$ cat src/rtl/spi_master_pkg.sv
// Shared op encodings, FSM states and widths for the SPI master/slave pair.
// The SPI slave reuses the OP_* encodings so both ends agree on the frame.
package spi_master_pkg;

  localparam int WORD_W = 10;
  localparam int RD_W   = 8;

  localparam logic [1:0] OP_WR_ADDR = 2'b00;
  localparam logic [1:0] OP_WR_DATA = 2'b01;
  localparam logic [1:0] OP_RD_ADDR = 2'b10;
  localparam logic [1:0] OP_RD_DATA = 2'b11;

  typedef enum logic [2:0] {
    S_IDLE,
    S_CMD,
    S_SHIFT,
    S_TURN,
    S_CAPT,
    S_END
  } state_e;

endpackage

$ cat src/rtl/spim_shifter.sv
// SPI master datapath: 10-bit MSB-first transmit shifter and
// 8-bit MSB-first receive shifter, sequenced by the controller FSM.
module spim_shifter
  import spi_master_pkg::*;
(
  input  logic              clk_i,
  input  logic              rst_i,
  input  logic              load_i,
  input  logic [WORD_W-1:0] word_i,
  input  logic              tx_shift_i,
  input  logic              rx_shift_i,
  input  logic              miso_i,
  output logic              mosi_o,
  output logic [RD_W-1:0]   rx_o
);

  logic [WORD_W-1:0] tx_q;
  logic [RD_W-1:0]   rx_q;

  // Zero fill means MOSI returns low once the last word bit is out.
  always_ff @(posedge clk_i) begin
    if (rst_i) begin
      tx_q <= '0;
      rx_q <= '0;
    end else begin
      if (load_i) begin
        tx_q <= word_i;
      end else if (tx_shift_i) begin
        tx_q <= {tx_q[WORD_W-2:0], 1'b0};
      end
      if (rx_shift_i) begin
        rx_q <= {rx_q[RD_W-2:0], miso_i};
      end
    end
  end

  assign mosi_o = tx_q[WORD_W-1];
  assign rx_o   = rx_q;

endmodule

$ cat src/rtl/spi_master_ctrl.sv
// SPI master: host op+byte requests become framed 10-bit SPI words.
// Optional SPIM_SEQ_CHECK_EN rejects read-data without a prior read-addr.
module spi_master_ctrl
  import spi_master_pkg::*;
#(
  parameter int TURN = 2
) (
  input  logic       clk,
  input  logic       rst,
  input  logic       cmd_valid,
  output logic       cmd_ready,
  input  logic [1:0] cmd_op,
  input  logic [7:0] cmd_data,
  output logic       rsp_valid,
  output logic [7:0] rsp_data,
  output logic       err,
  output logic       SS_n,
  output logic       MOSI,
  input  logic       MISO
);

  localparam logic [3:0] TURN_LAST = 4'(TURN - 1);

  state_e          state_q, state_d;
  logic [3:0]      cnt_q, cnt_d;
  logic [1:0]      op_q;
  logic            cmd_ready_q;
  logic            ss_n_q;
  logic            rsp_valid_q;
  logic [RD_W-1:0] rsp_data_q;
  logic [RD_W-1:0] rx;
  logic            accept;
  logic            reject;
  logic            capt_last;

  assign accept    = (state_q == S_IDLE) && cmd_ready_q && cmd_valid;
  assign capt_last = (state_q == S_CAPT) && (cnt_q == 4'd7);

  always_comb begin
    state_d = state_q;
    cnt_d   = cnt_q;
    unique case (state_q)
      S_IDLE: begin
        cnt_d = '0;
        if (accept) state_d = reject ? S_END : S_CMD;
      end
      S_CMD: begin
        cnt_d   = '0;
        state_d = S_SHIFT;
      end
      S_SHIFT: begin
        if (cnt_q == 4'd9) begin
          cnt_d   = '0;
          state_d = (op_q == OP_RD_DATA) ? S_TURN : S_END;
        end else begin
          cnt_d = cnt_q + 4'd1;
        end
      end
      S_TURN: begin
        if (cnt_q == TURN_LAST) begin
          cnt_d   = '0;
          state_d = S_CAPT;
        end else begin
          cnt_d = cnt_q + 4'd1;
        end
      end
      S_CAPT: begin
        if (cnt_q == 4'd7) begin
          cnt_d   = '0;
          state_d = S_END;
        end else begin
          cnt_d = cnt_q + 4'd1;
        end
      end
      S_END: begin
        cnt_d   = '0;
        state_d = S_IDLE;
      end
      default: begin
        cnt_d   = '0;
        state_d = S_IDLE;
      end
    endcase
  end

  // Outputs are registered from the next state so they align with it.
  always_ff @(posedge clk) begin
    if (rst) begin
      state_q     <= S_IDLE;
      cnt_q       <= '0;
      op_q        <= '0;
      cmd_ready_q <= 1'b0;
      ss_n_q      <= 1'b1;
      rsp_valid_q <= 1'b0;
      rsp_data_q  <= '0;
    end else begin
      state_q     <= state_d;
      cnt_q       <= cnt_d;
      cmd_ready_q <= (state_d == S_IDLE);
      ss_n_q      <= !(state_d inside {S_CMD, S_SHIFT, S_TURN, S_CAPT});
      rsp_valid_q <= capt_last;
      if (accept) op_q <= cmd_op;
      if (capt_last) rsp_data_q <= {rx[RD_W-2:0], MISO};
    end
  end

`ifdef SPIM_SEQ_CHECK_EN
  logic armed_q;
  logic err_q;

  assign reject = (cmd_op == OP_RD_DATA) && !armed_q;

  always_ff @(posedge clk) begin
    if (rst) begin
      armed_q <= 1'b0;
      err_q   <= 1'b0;
    end else begin
      err_q <= accept && reject;
      if (state_q == S_END) begin
        if (op_q == OP_RD_ADDR) begin
          armed_q <= 1'b1;
        end else if (op_q == OP_RD_DATA) begin
          armed_q <= 1'b0;
        end
      end
    end
  end

  assign err = err_q;
`else
  assign reject = 1'b0;
  assign err    = 1'b0;
`endif

  spim_shifter u_shifter (
    .clk_i      (clk),
    .rst_i      (rst),
    .load_i     (accept && !reject),
    .word_i     ({cmd_op, cmd_data}),
    .tx_shift_i (state_q == S_SHIFT),
    .rx_shift_i (state_q == S_CAPT),
    .miso_i     (MISO),
    .mosi_o     (MOSI),
    .rx_o       (rx)
  );

  assign cmd_ready = cmd_ready_q;
  assign SS_n      = ss_n_q;
  assign rsp_valid = rsp_valid_q;
  assign rsp_data  = rsp_data_q;

endmodule

$ cat config.mk
export PLATFORM = ihp-sg13g2
export DESIGN_NAME = spi_master_ctrl
export DESIGN_NICKNAME = d
export VERILOG_FILES = /design/src/rtl/spi_master_pkg.sv /design/src/rtl/spim_shifter.sv /design/src/rtl/spi_master_ctrl.sv
export SDC_FILE = /design/constraint.sdc
export NUM_CORES = 1
export LEC_CHECK = 0
export ABC_CLOCK_PERIOD_IN_PS = 1060
export BUFFER_PORTS_ARGS = -buffer_cell sg13g2_buf_2
export CAP_MARGIN = 20
export CORE_MARGIN = 17
export CORE_UTILIZATION = 50
export DETAILED_ROUTE_END_ITERATION = 10
export PLACE_DENSITY = 0.75
export SETUP_SLACK_MARGIN = 0.2
export SLEW_MARGIN = 20
export SYNTH_ARGS = -nofsm -noshare
export SYNTH_HDL_FRONTEND = slang
export SYNTH_HIERARCHICAL = 1
export SYNTH_SLANG_ARGS = --single-unit
$ cat constraint.sdc
create_clock -name clk -period 1.06 [get_ports clk]
set_input_delay 0.212 -clock clk [delete_from_list [all_inputs] [get_ports clk]]
set_output_delay 0.212 -clock clk [all_outputs]
set_load 0.03 [all_outputs]
==> results of run 1 <==
cell type report:
type | count | area [um^2]
fill | 283 | 1750
sequential | 37 | 1830
tie | 38 | 276
timing repair buffer | 69 | 862
clock buffer | 13 | 160
multi-input combinational | 146 | 1620
clock inverter | 3 | 16.3
inverter | 7 | 43.5
power groups by stage:
stage | logic (uW) | registers [uW] | clock network, uW
floorplan | 149 | 1990 | 0
global placement | 208 | 1980 | 0
detailed placement | 210 | 1980 | 0
CTS | 245 | 1960 | 719
global route | 292 | 1960 | 777
finish | 269 | 1960 | 706
worst reg2reg max path: stages, from the launching register on:
cell and delay [ns]:
dfrbpq_2 0.20, nand2_2 0.07, nor4_2 0.20, buf_8 0.15, buf_16 0.08, nand2b_1 0.06
o21ai_1 0.06, nor2_1 0.05
sequential cells by signal, summed over array words and instances (netlist names):
name,flops
u_shifter/tx_q,10
rsp_data,8
u_shifter/rx_o,7
cnt_q,4
state_q,3
op_q,2
SS_n,1
cmd_ready,1
rsp_valid,1
worst paths after layout:
| kind | startpoint | end | slack, ns | depth (start not counted) |
|---|---|---|---|---|
| min | rst | state_q[0] | 0.16 | 2 |
| max reg2reg | cmd_ready | u_shifter/tx_q[7] | 0.07 | 7 |
| max | cmd_ready | u_shifter/tx_q[7] | 0.07 | 7 |
| min reg2reg | rsp_data[0] | rsp_data[0] | 0.30 | 2 |
repair_timing:
action / 4_1_cts / 5_1_grt
setup buffers: 14 / 8
pin swaps: 18 / 18
gates resized for setup: 44 / 23
setup endpoints to repair: 35 / 36
through the flow:
step	setup WS (ns)	hold slack (ns)	utilization	power [uW]	cells
6_report	0.0743	0.165	0.733	2940	313
3_3_place_gp	0.0315	0.280	0.618	2190	275
4_1_cts	0.0896	0.152	0.705	2930	305
3_5_place_dp	0.0293	0.284	0.618	2200	275
5_1_grt	0.0205	0.145	0.733	3030	313
2_1_floorplan	0.103	0.265	-	2140	240
metal layers:
| layer | track usage | part of all wire | wire, um |
|---|---|---|---|
| Metal5 | 0 | 0.00091 | 6 |
| Metal3 | 0.0964 | 0.38 | 2530 |
| Metal2 | 0.178 | 0.58 | 3860 |
| Metal4 | 0 | 0.031 | 204 |
==> flow_summary_export.csv, run 1 <==
group,metric,value,unit
finish,nets,322,
cts,tritoncts,"done",
placement,place_area,0.00405,mm^2
floorplanning,core_region_area,0.00655,mm^2
hold_path,hold_class,"in -> reg",
sta,rsz0062_at_grt,"yes",
placement,dp_hpwl,4180,um
power_and_ir_drop,p_int,2450,uW
finish,diodes,0,
floorplanning,taps,0,
cts,cts-root-buf,"buf_4",
finish,drive_above_1_share,0.355,
floorplanning,placementRows,21,
sta,clock_skew,0.00548,ns
power_and_ir_drop,power.density,612,mW/mm^2
power_and_ir_drop,power_frac_seq,0.668,
route,drtPass1Iterations,4,
floorplanning,io-pin-count,27,
worst_setup_path,worstPathRequired,1.16,ns
cts,cts_inserted_buffers,9,
sta,tightest_slew,0.195,ns
finish,layout_common_cells,"37 x tiehi, 34 x buf_2, 29 x dfrbpq_1",
global_route,antenna_found_initial,0,
worst_setup_path,cp_top_family,"simple AND/OR/NAND/NOR gates",
synth,synthCells,205,
sta,slew_headroom,0.922,
finish,mostFrequentLayoutCell,"tiehi",
sta,min_period,0.986,ns
route,antenna_left,0,
worst_setup_path,max_stage_delay,0.20,ns
route,drtIter0Drc,73,
sta,fin_tns_setup,0,ns
global_route,grt_max_degree,9,
power_and_ir_drop,p_switching,491,uW
sta,finalMaxSlewViolations,0,
worst_setup_path,crit_path_max_fanout,8,
cts,cts.sinks,37,
job,max-cap-violations,0,
power_and_ir_drop,p_leak,0.144,uW
global_route,grt_pass1_vias,1625,
power_and_ir_drop,vdd_ir_drop_max,2.83,mV
cts,ctsHoldBuffers,0,
route,wl_per_cell,21.1,um
sta,drv_fanout,0,
synth,syn_avg_cell_area,16.8,um^2
worst_setup_path,worst_setup_path_start_kind,"register",
worst_setup_path,critPathBufInv,2,
floorplanning,die_height,117,um
worst_setup_path,path_class,"reg -> reg",
route,wl,6600,um
power_and_ir_drop,clkPwrFrac,0.240,
cts,clk_pin_slew,0.04,ns
floorplanning,dieWidth,117,um
worst_setup_path,slowest_stage,"dfrbpq_2",
finish,areaGrowthSynthToFinish,39.6,%
worst_setup_path,cp_data_arrival_time,1.09,ns
route,num_vias,1707,
placement,place.gp.congestion,0.469,
route,drcViolationCount,0,
sta,setup_viol,0,
worst_setup_path,path_cells,"nand2_2 > nor4_2 > buf_8 > buf_16 > nand2b_1 > o21ai_1 > nor2_1",
cts,clockBufferDepth,2,
sta,hold_viol_final,0,
synth,yosysWarnings,4,
power_and_ir_drop,power_frac_comb,0.092,
power_and_ir_drop,switching_share,0.167,
floorplanning,die_area,0.0137,mm^2
route,routed_via_density,5.45,
placement,portBuffers,25,
global_route,grt_pass1_wl,10200,um
cts,clk_latency,0.22,ns
sta,period_share,0.930,
synth,synthesis.area,0.00344,mm^2
finish,final_cell_area,0.00480,mm^2
cts,htreeDepth,3,
global_route,track_usage,0.0659,
sta,fmax,1.01,GHz
outcome,status,"completed",
floorplanning,start_util,0.525,
worst_setup_path,crit_path_end_kind,"register",
global_route,gr-total-overflow,0,
No activity file was read; power rests on OpenSTA's default activity.
==> run 2, diff against run 1 <==
--- a/config.mk
+++ b/config.mk
@@ -11,10 +11,9 @@
 export CORE_MARGIN = 17
 export CORE_UTILIZATION = 50
 export DETAILED_ROUTE_END_ITERATION = 10
-export PLACE_DENSITY = 0.75
+export PLACE_DENSITY = 0.76
 export SETUP_SLACK_MARGIN = 0.2
 export SLEW_MARGIN = 20
 export SYNTH_ARGS = -nofsm -noshare
 export SYNTH_HDL_FRONTEND = slang
-export SYNTH_HIERARCHICAL = 1
 export SYNTH_SLANG_ARGS = --single-unit
==> run 2 against run 1 <==
Against the previous run: the flow now finishes with violations (setup timing); sequential cell count is the same; synthesized cell count shrank 3.9%; combinational power grew 19%; clock-buffer cell count is the same; design area grew 3.6%; area after synthesis shrank 3.8%; clock skew grew 0.0013 ns; die area shrank 2.7%; hold slack gained 0.0051 ns; setup slack lost 0.083 ns; via count grew 7.4%; critical path type unchanged.
==> flow_summary_export.csv, run 2 <==
group,metric,value,unit
outcome,status,"finished, violations left",
outcome,violations,"setup timing",
sta,slew_headroom,0.918,
cts,clk_pin_slew,0.04,ns
synth,synth-compound-area-share,0.109,
synth,synth_cell_type_count,29,
sta,min_period,1.07,ns
synth,yosys_register_bits,37,
sta,worst_slack,-0.00836,ns
sta,period_share,1.01,
power_and_ir_drop,vdd_ir_drop_max,10.9,mV
sta,rsz0062_at_grt,"yes",
global_route,track_usage,0.0707,
synth,ys_seq_area_frac,0.548,
power_and_ir_drop,switching_share,0.176,
power_and_ir_drop,clkPwrFrac,0.237,
finish,mostFrequentLayoutCell,"buf_1",
route,wl_per_cell,21.3,um
finish,areaGrowthSynthToFinish,50.2,%
worst_setup_path,crit_path_end_kind,"register",
route,drtPass1Iterations,4,
worst_setup_path,max_stage_delay,0.20,ns
synth,synth_top_area_cell,"dfrbpq_1",
finish,nets,349,
finish,diodes,0,
cts,clk_latency,0.22,ns
cts,cts_inserted_buffers,9,
power_and_ir_drop,p_int,2460,uW
sta,fmax,0.936,GHz
finish,fillers,230,
job,max-cap-violations,0,
sta,clock_skew,0.00678,ns
worst_setup_path,path_cells,"buf_2 > nor2_2 > buf_1 > nand4_1 > buf_2 > buf_1 > buf_4 > nand3_1 > a21oi_1",
synth,synthesis.area,0.00331,mm^2
cts,htreeDepth,3,
worst_setup_path,cp_top_family,"buffers and inverters",
sta,timing.hold.ws,0.170,ns
hold_path,hold_class,"in -> reg",
finish,drive_above_1_share,0.418,
synth,synthCells,197,
synth,yosysWarnings,1,
worst_setup_path,worst_setup_path_start_kind,"register",
sta,hold_viol_final,0,
power_and_ir_drop,power_frac_seq,0.656,
power_and_ir_drop,p_switching,528,uW
finish,regMostFlops,"u_shifter.tx_q",
worst_setup_path,worstPathRequired,1.16,ns
floorplanning,dieWidth,115,um
floorplanning,start_util,0.517,
route,wl,7240,um
power_and_ir_drop,power.density,602,mW/mm^2
synth,muxShareOfSynthArea,0.0384,
global_route,grt_pass1_wl,10800,um
synth,yosys.area.top_type_share,0.548,
synth,synth_xor_xnor_area_share,0.00877,
global_route,grt_max_degree,9,
floorplanning,taps,0,
synth,synthTopCellsByCount,"42 x nand2_1, 37 x dfrbpq_1, 22 x a21oi_1",
cts,cts-root-buf,"buf_4",
sta,setup_viol,2,
power_and_ir_drop,p_leak,0.133,uW
global_route,gr-total-overflow,0,
finish,largest_reg_flops,10,
worst_setup_path,slowest_stage,"dfrbpq_2",
sta,drv_fanout,0,
placement,place.gp.congestion,0.487,
power_and_ir_drop,power_frac_comb,0.107,
synth,synth_simple_gate_area_frac,0.241,
global_route,grt_pass1_vias,1758,
floorplanning,die_area,0.0133,mm^2
cts,clockBufferDepth,2,
worst_setup_path,path_class,"reg -> reg",
floorplanning,die_height,115,um
route,num_vias,1833,
placement,place_ws,-0.0197,ns
synth,syn_avg_cell_area,16.8,um^2
floorplanning,placementRows,21,
worst_setup_path,critPathBufInv,5,
finish,multi_input_area,0.00157,mm^2
worst_setup_path,cp_data_arrival_time,1.17,ns
synth,synth_area_leaders,"dfrbpq_1 55%, nand2_1 9.2%, a21oi_1 6.0%, mux2_1 3.8%, nor2_1 3.7%",
route,drcViolationCount,0,
floorplanning,core_region_area,0.00640,mm^2
sta,finalMaxSlewViolations,0,
finish,regArea,0.00183,mm^2
finish,layout_common_cells,"50 x buf_1, 41 x buf_2, 37 x tiehi",
global_route,antenna_found_initial,0,
synth,ys.flop_type,"dfrbpq_1",
cts,cts.sinks,37,
cts,tritoncts,"done",
power_and_ir_drop,power.total,2990,uW
placement,dp_hpwl,4110,um
sta,tightest_slew,0.205,ns
placement,portBuffers,25,
route,antenna_left,0,
floorplanning,io-pin-count,27,
route,routed_via_density,5.39,
finish,fin_util,0.777,
synth,synth_most_common_cell,"nand2_1",
route,drtIter0Drc,90,
synth,synth_comb_area_leader,"simple AND/OR/NAND/NOR gates",
worst_setup_path,crit_path_max_fanout,5,
## run 2: area by class of cell
class	count	share of cell area
clock inverters	3	0.00328
repair buffers	102	0.218
tie cells	38	0.0555
inverters	6	0.00693
multi-input cells	141	0.316
clock buffers	13	0.0321
flip-flops and latches	37	0.368
## run 2: logic make-up (layout without fill, tap and decap cells)
kind of cell / count (synthesis) / count (layout)
buffers and inverters: 17 / 124
multiplexers: 7 / 7
AND/OR/NAND/NOR: 95 / 95
AO/OA/AOI/OAI: 37 / 37
other: 2 / 38
XOR/XNOR: 2 / 2
flip-flops: 37 / 37
## run 2: what timing repair did
action	4_1_cts	5_1_grt
pin swaps	42	27
resized for setup	51	45
setup buffers	38	16
gates cloned	0	0
endpoints found under the setup margin	35	37
hold buffers	0	0
## run 2: metrics by stage
stage          std cells  instance area [um^2]  TNS, ns
6_report             340                  4970  -0.0120
5_1_grt              340                  4970   -0.843
4_1_cts              324                  4590        0
3_5_place_dp         270                  3890  -0.0426
3_3_place_gp         270                  3890        0
2_1_floorplan        233                  3640        0
## run 2: worst reg2reg max path, stage by stage, from the launching register on
cell	delay, ns
dfrbpq_2	0.20
buf_2	0.08
nor2_2	0.09
buf_1	0.09
nand4_1	0.10
buf_2	0.12
buf_1	0.08
buf_4	0.09
nand3_1	0.04
a21oi_1	0.06
## run 2: routing by layer
| metal | GRT usage | vias up | wire length (um) |
|---|---|---|---|
| Metal5 | 0 | - | 23 |
| Metal4 | 0.00212 | 2 | 344 |
| Metal2 | 0.198 | 826 | 4000 |
| Metal3 | 0.0965 | 63 | 2860 |
| Metal1 | - | 942 | - |
## run 2: path summary, 6_finish.rpt
kind	from	to	slack (ns)	cells past startpoint
max reg2reg	state_q[1]	u_shifter.tx_q[8]	-0.008	9
min reg2reg	rsp_data[7]	rsp_data[7]	0.30	2
min	cmd_data[0]	u_shifter.tx_q[0]	0.17	3
max	state_q[1]	u_shifter.tx_q[8]	-0.008	9
## run 2: power groups by stage
stage | logic (uW) | registers [uW] | clock network [uW]
6_report | 321 | 1960 | 709
5_1_grt | 344 | 1960 | 781
4_1_cts | 240 | 1960 | 705
3_5_place_dp | 183 | 1990 | 0
3_3_place_gp | 178 | 1980 | 0
2_1_floorplan | 130 | 1990 | 0
==> run 3, diff against run 2 <==
--- a/config.mk
+++ b/config.mk
@@ -5,6 +5,7 @@
 export SDC_FILE = /design/constraint.sdc
 export NUM_CORES = 1
 export LEC_CHECK = 0
+export ABC_AREA = 1
 export ABC_CLOCK_PERIOD_IN_PS = 1060
 export BUFFER_PORTS_ARGS = -buffer_cell sg13g2_buf_2
 export CAP_MARGIN = 20
@@ -17,3 +18,4 @@
 export SYNTH_ARGS = -nofsm -noshare
 export SYNTH_HDL_FRONTEND = slang
 export SYNTH_SLANG_ARGS = --single-unit
+export TNS_END_PERCENT = 5
==> run 3 against run 2 <==
Against the previous run: the run now ends clean; synthesized cell count fell by 3.0%; global-route usage down 1.1 points; sequential power barely moved; design area decreased by 21%; critical path depth is 3 lower; hold slack improved by 0.014 ns; critical path type unchanged.
==> flow_summary_export.csv, run 3 <==
group,metric,value,unit
worst_setup_path,worst_setup_path_start_kind,"register",
finish,drive_above_1_share,0.226,
finish,largest_reg_flops,10,
floorplanning,placementRows,20,
worst_setup_path,cp.depth,6,
synth,synth_xor_xnor_area_share,0.00469,
floorplanning,io-pin-count,27,
sta,tightest_slew,0.208,ns
global_route,gr-total-overflow,0,
outcome,status,"completed",
route,drtPass1Iterations,4,
synth,yosys_register_bits,37,
synth,synth_area_leaders,"dfrbpq_1 59%, nand2_1 7.7%, a21oi_1 6.7%, o21ai_1 5.0%, inv_1 3.7%",
worst_setup_path,cp_data_arrival_time,1.02,ns
power_and_ir_drop,power_frac_seq,0.710,
power_and_ir_drop,clkPwrFrac,0.228,
worst_setup_path,max_stage_delay,0.21,ns
finish,layout.cells.non_filler,283,
synth,yosys.area.top_type_share,0.586,
finish,layout_common_cells,"37 x tiehi, 33 x dfrbpq_1, 31 x buf_2",
route,routed_via_density,5.01,
synth,synth-compound-area-share,0.153,
sta,hold_viol_final,0,
sta,clock_skew,0.00405,ns
hold_path,hold_class,"in -> reg",
finish,regMostFlops,"u_shifter.tx_q",
finish,nets,296,
cts,clk_latency,0.22,ns
synth,ys.flop_type,"dfrbpq_1",
finish,diodes,0,
power_and_ir_drop,power.density,696,mW/mm^2
floorplanning,die_area,0.0127,mm^2
worst_setup_path,cp_common_cell,"inv_4",
worst_setup_path,r2r_start,"state_q[2]",
route,drcViolationCount,0,
finish,areaGrowthSynthToFinish,27.4,%
synth,synth_most_common_cell,"dfrbpq_1",
route,num_vias,1417,
power_and_ir_drop,p_switching,427,uW
sta,drv_fanout,0,
finish,final_cell_area,0.00394,mm^2
worst_setup_path,crit_path_max_fanout,7,
cts,cts_inserted_buffers,9,
worst_setup_path,crit_path_start,"state_q[2]",
synth,yosysWarnings,1,
sta,min_period,0.932,ns
cts,clockBufferDepth,2,
floorplanning,core_region_area,0.00591,mm^2
sta,finalMaxSlewViolations,0,
worst_setup_path,crit_end,"rsp_data[2]",
sta,rsz0062_at_grt,"yes",
route,wl_per_cell,17.8,um
floorplanning,start_util,0.523,
job,max-cap-violations,0,
route,antenna_left,0,
synth,synthesis.area,0.00310,mm^2
worst_setup_path,ff2ff_path_depth,6,
placement,place_area,0.00365,mm^2
global_route,grt_pass1_wl,8180,um
route,drtIter0Drc,121,
worst_setup_path,crit_path_end_kind,"register",
cts,clk_pin_slew,0.04,ns
placement,place.gp.congestion,0.483,
sta,fin_tns_setup,0,ns
power_and_ir_drop,vdd_ir_drop_max,5.36,mV
synth,syn_avg_cell_area,16.2,um^2
placement,portBuffers,25,
sta,fmax,1.07,GHz
cts,tritoncts,"done",
power_and_ir_drop,power_frac_comb,0.061,
global_route,grt_pass1_vias,1467,
finish,fillers,311,
synth,synthCells,191,
cts,htreeDepth,3,
placement,dp_hpwl,3750,um
worst_setup_path,critPathBufInv,2,
synth,synth_top_area_cell,"dfrbpq_1",
power_and_ir_drop,p_int,2320,uW
power_and_ir_drop,power.total,2740,uW
synth,synthTopCellsByCount,"37 x dfrbpq_1, 33 x nand2_1, 23 x a21oi_1",
worst_setup_path,worstPathRequired,1.15,ns
floorplanning,taps,0,
power_and_ir_drop,switching_share,0.155,
worst_setup_path,reg2reg_slack,0.13,ns
worst_setup_path,path_cells,"inv_4 > nor3_2 > nand2_2 > nor2_2 > inv_4 > o21ai_1",
synth,ys_seq_area_frac,0.586,
cts,cts.sinks,37,
sta,slew_headroom,0.917,
sta,timing.hold.ws,0.184,ns
floorplanning,dieWidth,113,um
sta,setup_viol,0,
finish,mostFrequentLayoutCell,"tiehi",
global_route,antenna_found_initial,0,
worst_setup_path,reg2reg_to,"rsp_data[2]",
power_and_ir_drop,p_leak,0.139,uW
worst_setup_path,slowest_stage,"dfrbpq_2",
synth,muxShareOfSynthArea,0,
sta,period_share,0.879,
synth,synth_simple_gate_area_frac,0.186,
cts,cts-root-buf,"buf_4",
floorplanning,die_height,113,um
global_route,grt_max_degree,9,
route,wl,5040,um
placement,dp_cells,262,
worst_setup_path,path_class,"reg -> reg",
global_route,track_usage,0.0597,
synth,synth_cell_type_count,24,
synth,synth_comb_area_leader,"simple AND/OR/NAND/NOR gates",
worst_setup_path,cp_top_family,"simple AND/OR/NAND/NOR gates",
-- run 3: cell types whose count changed in the layout (fill, tap and decap cells not counted), moves of 7 or more --
cell,delta
buf_1,-33
nand2_2,-21
nor2_2,-16
inv_1,+14
a21oi_1,+11
buf_8,-11
nand2_1,+11
a21oi_2,-10
buf_2,-10
o21ai_1,+10
nor2_1,+8
mux2_1,-7
-- run 3: cells by family (layout without fill, tap and decap cells) --
family                 count (synthesis)  after routing
AND/OR/NAND/NOR                       70             70
XOR/XNOR                               1              1
AO/OA/AOI/OAI                         50             50
flip-flops                            37             37
buffers and inverters                 31             87
other                                  2             38
-- run 3: power groups by stage --
stage          combinational, uW  clock (uW)  sequential [uW]
6_report                     168         627             1950
5_1_grt                      191         715             1950
4_1_cts                      160         652             1950
3_5_place_dp                 151           0             1970
3_3_place_gp                 149           0             1970
2_1_floorplan               88.9           0             1980
-- run 3: layout make-up --
cell class,instances,area (um^2),share of cell area
multi-input combinational,121,1100,0.280
inverter,24,151,0.0382
clock buffer,9,131,0.0331
clock inverter,3,16.3,0.00414
timing repair buffer,51,448,0.114
tie,38,276,0.0699
sequential,37,1820,0.461
-- run 3: worst min path at each step --
stage                                 start  slack [ns]  cells past startpoint                 to
after floorplan           u_shifter.rx_o[6]        0.27                      2  u_shifter.rx_o[6]
after CTS                               rst        0.14                      2          rsp_valid
final                           cmd_data[0]        0.18                      3  u_shifter.tx_q[0]
after detailed placement        rsp_data[7]        0.28                      2        rsp_data[7]
after global routing            cmd_data[0]        0.16                      3  u_shifter.tx_q[0]
after global placement          rsp_data[7]        0.28                      2        rsp_data[7]
-- run 3: through the flow --
step	utilization	setup WS (ns)
after CTS	0.654	0.107
final	0.667	0.128
after global placement	0.617	0.0486
after floorplan	-	0.0958
after detailed placement	0.617	0.0154
after global routing	0.667	0.0145
-- run 3: timing repair --
action | in CTS | in global routing
gates resized for setup | 9 | 13
hold buffers | 0 | 0
gates cloned | 0 | 0
setup buffers | 5 | 4
pin swaps | 2 | 6
endpoints found under the setup margin | 34 | 36
-- run 3: tightest hold or removal path, delay by kind of cell --
family | cells | cell delay [ns]
AND/OR/NAND/NOR | 1 | 0.03
buffers and inverters | 1 | 0.06
AO/OA/AOI/OAI | 1 | 0.07
-- run 3: per-layer routing --
layer / routed length [um] / track usage / share of wire / vias up
Metal1: - / - / - / 815
Metal2: 2900 / 0.156 / 0.57 / 588
Metal3: 2050 / 0.0906 / 0.41 / 14
Metal4: 97 / 0 / 0.019 / 0
Metal5: 0 / 0 / 0 / -
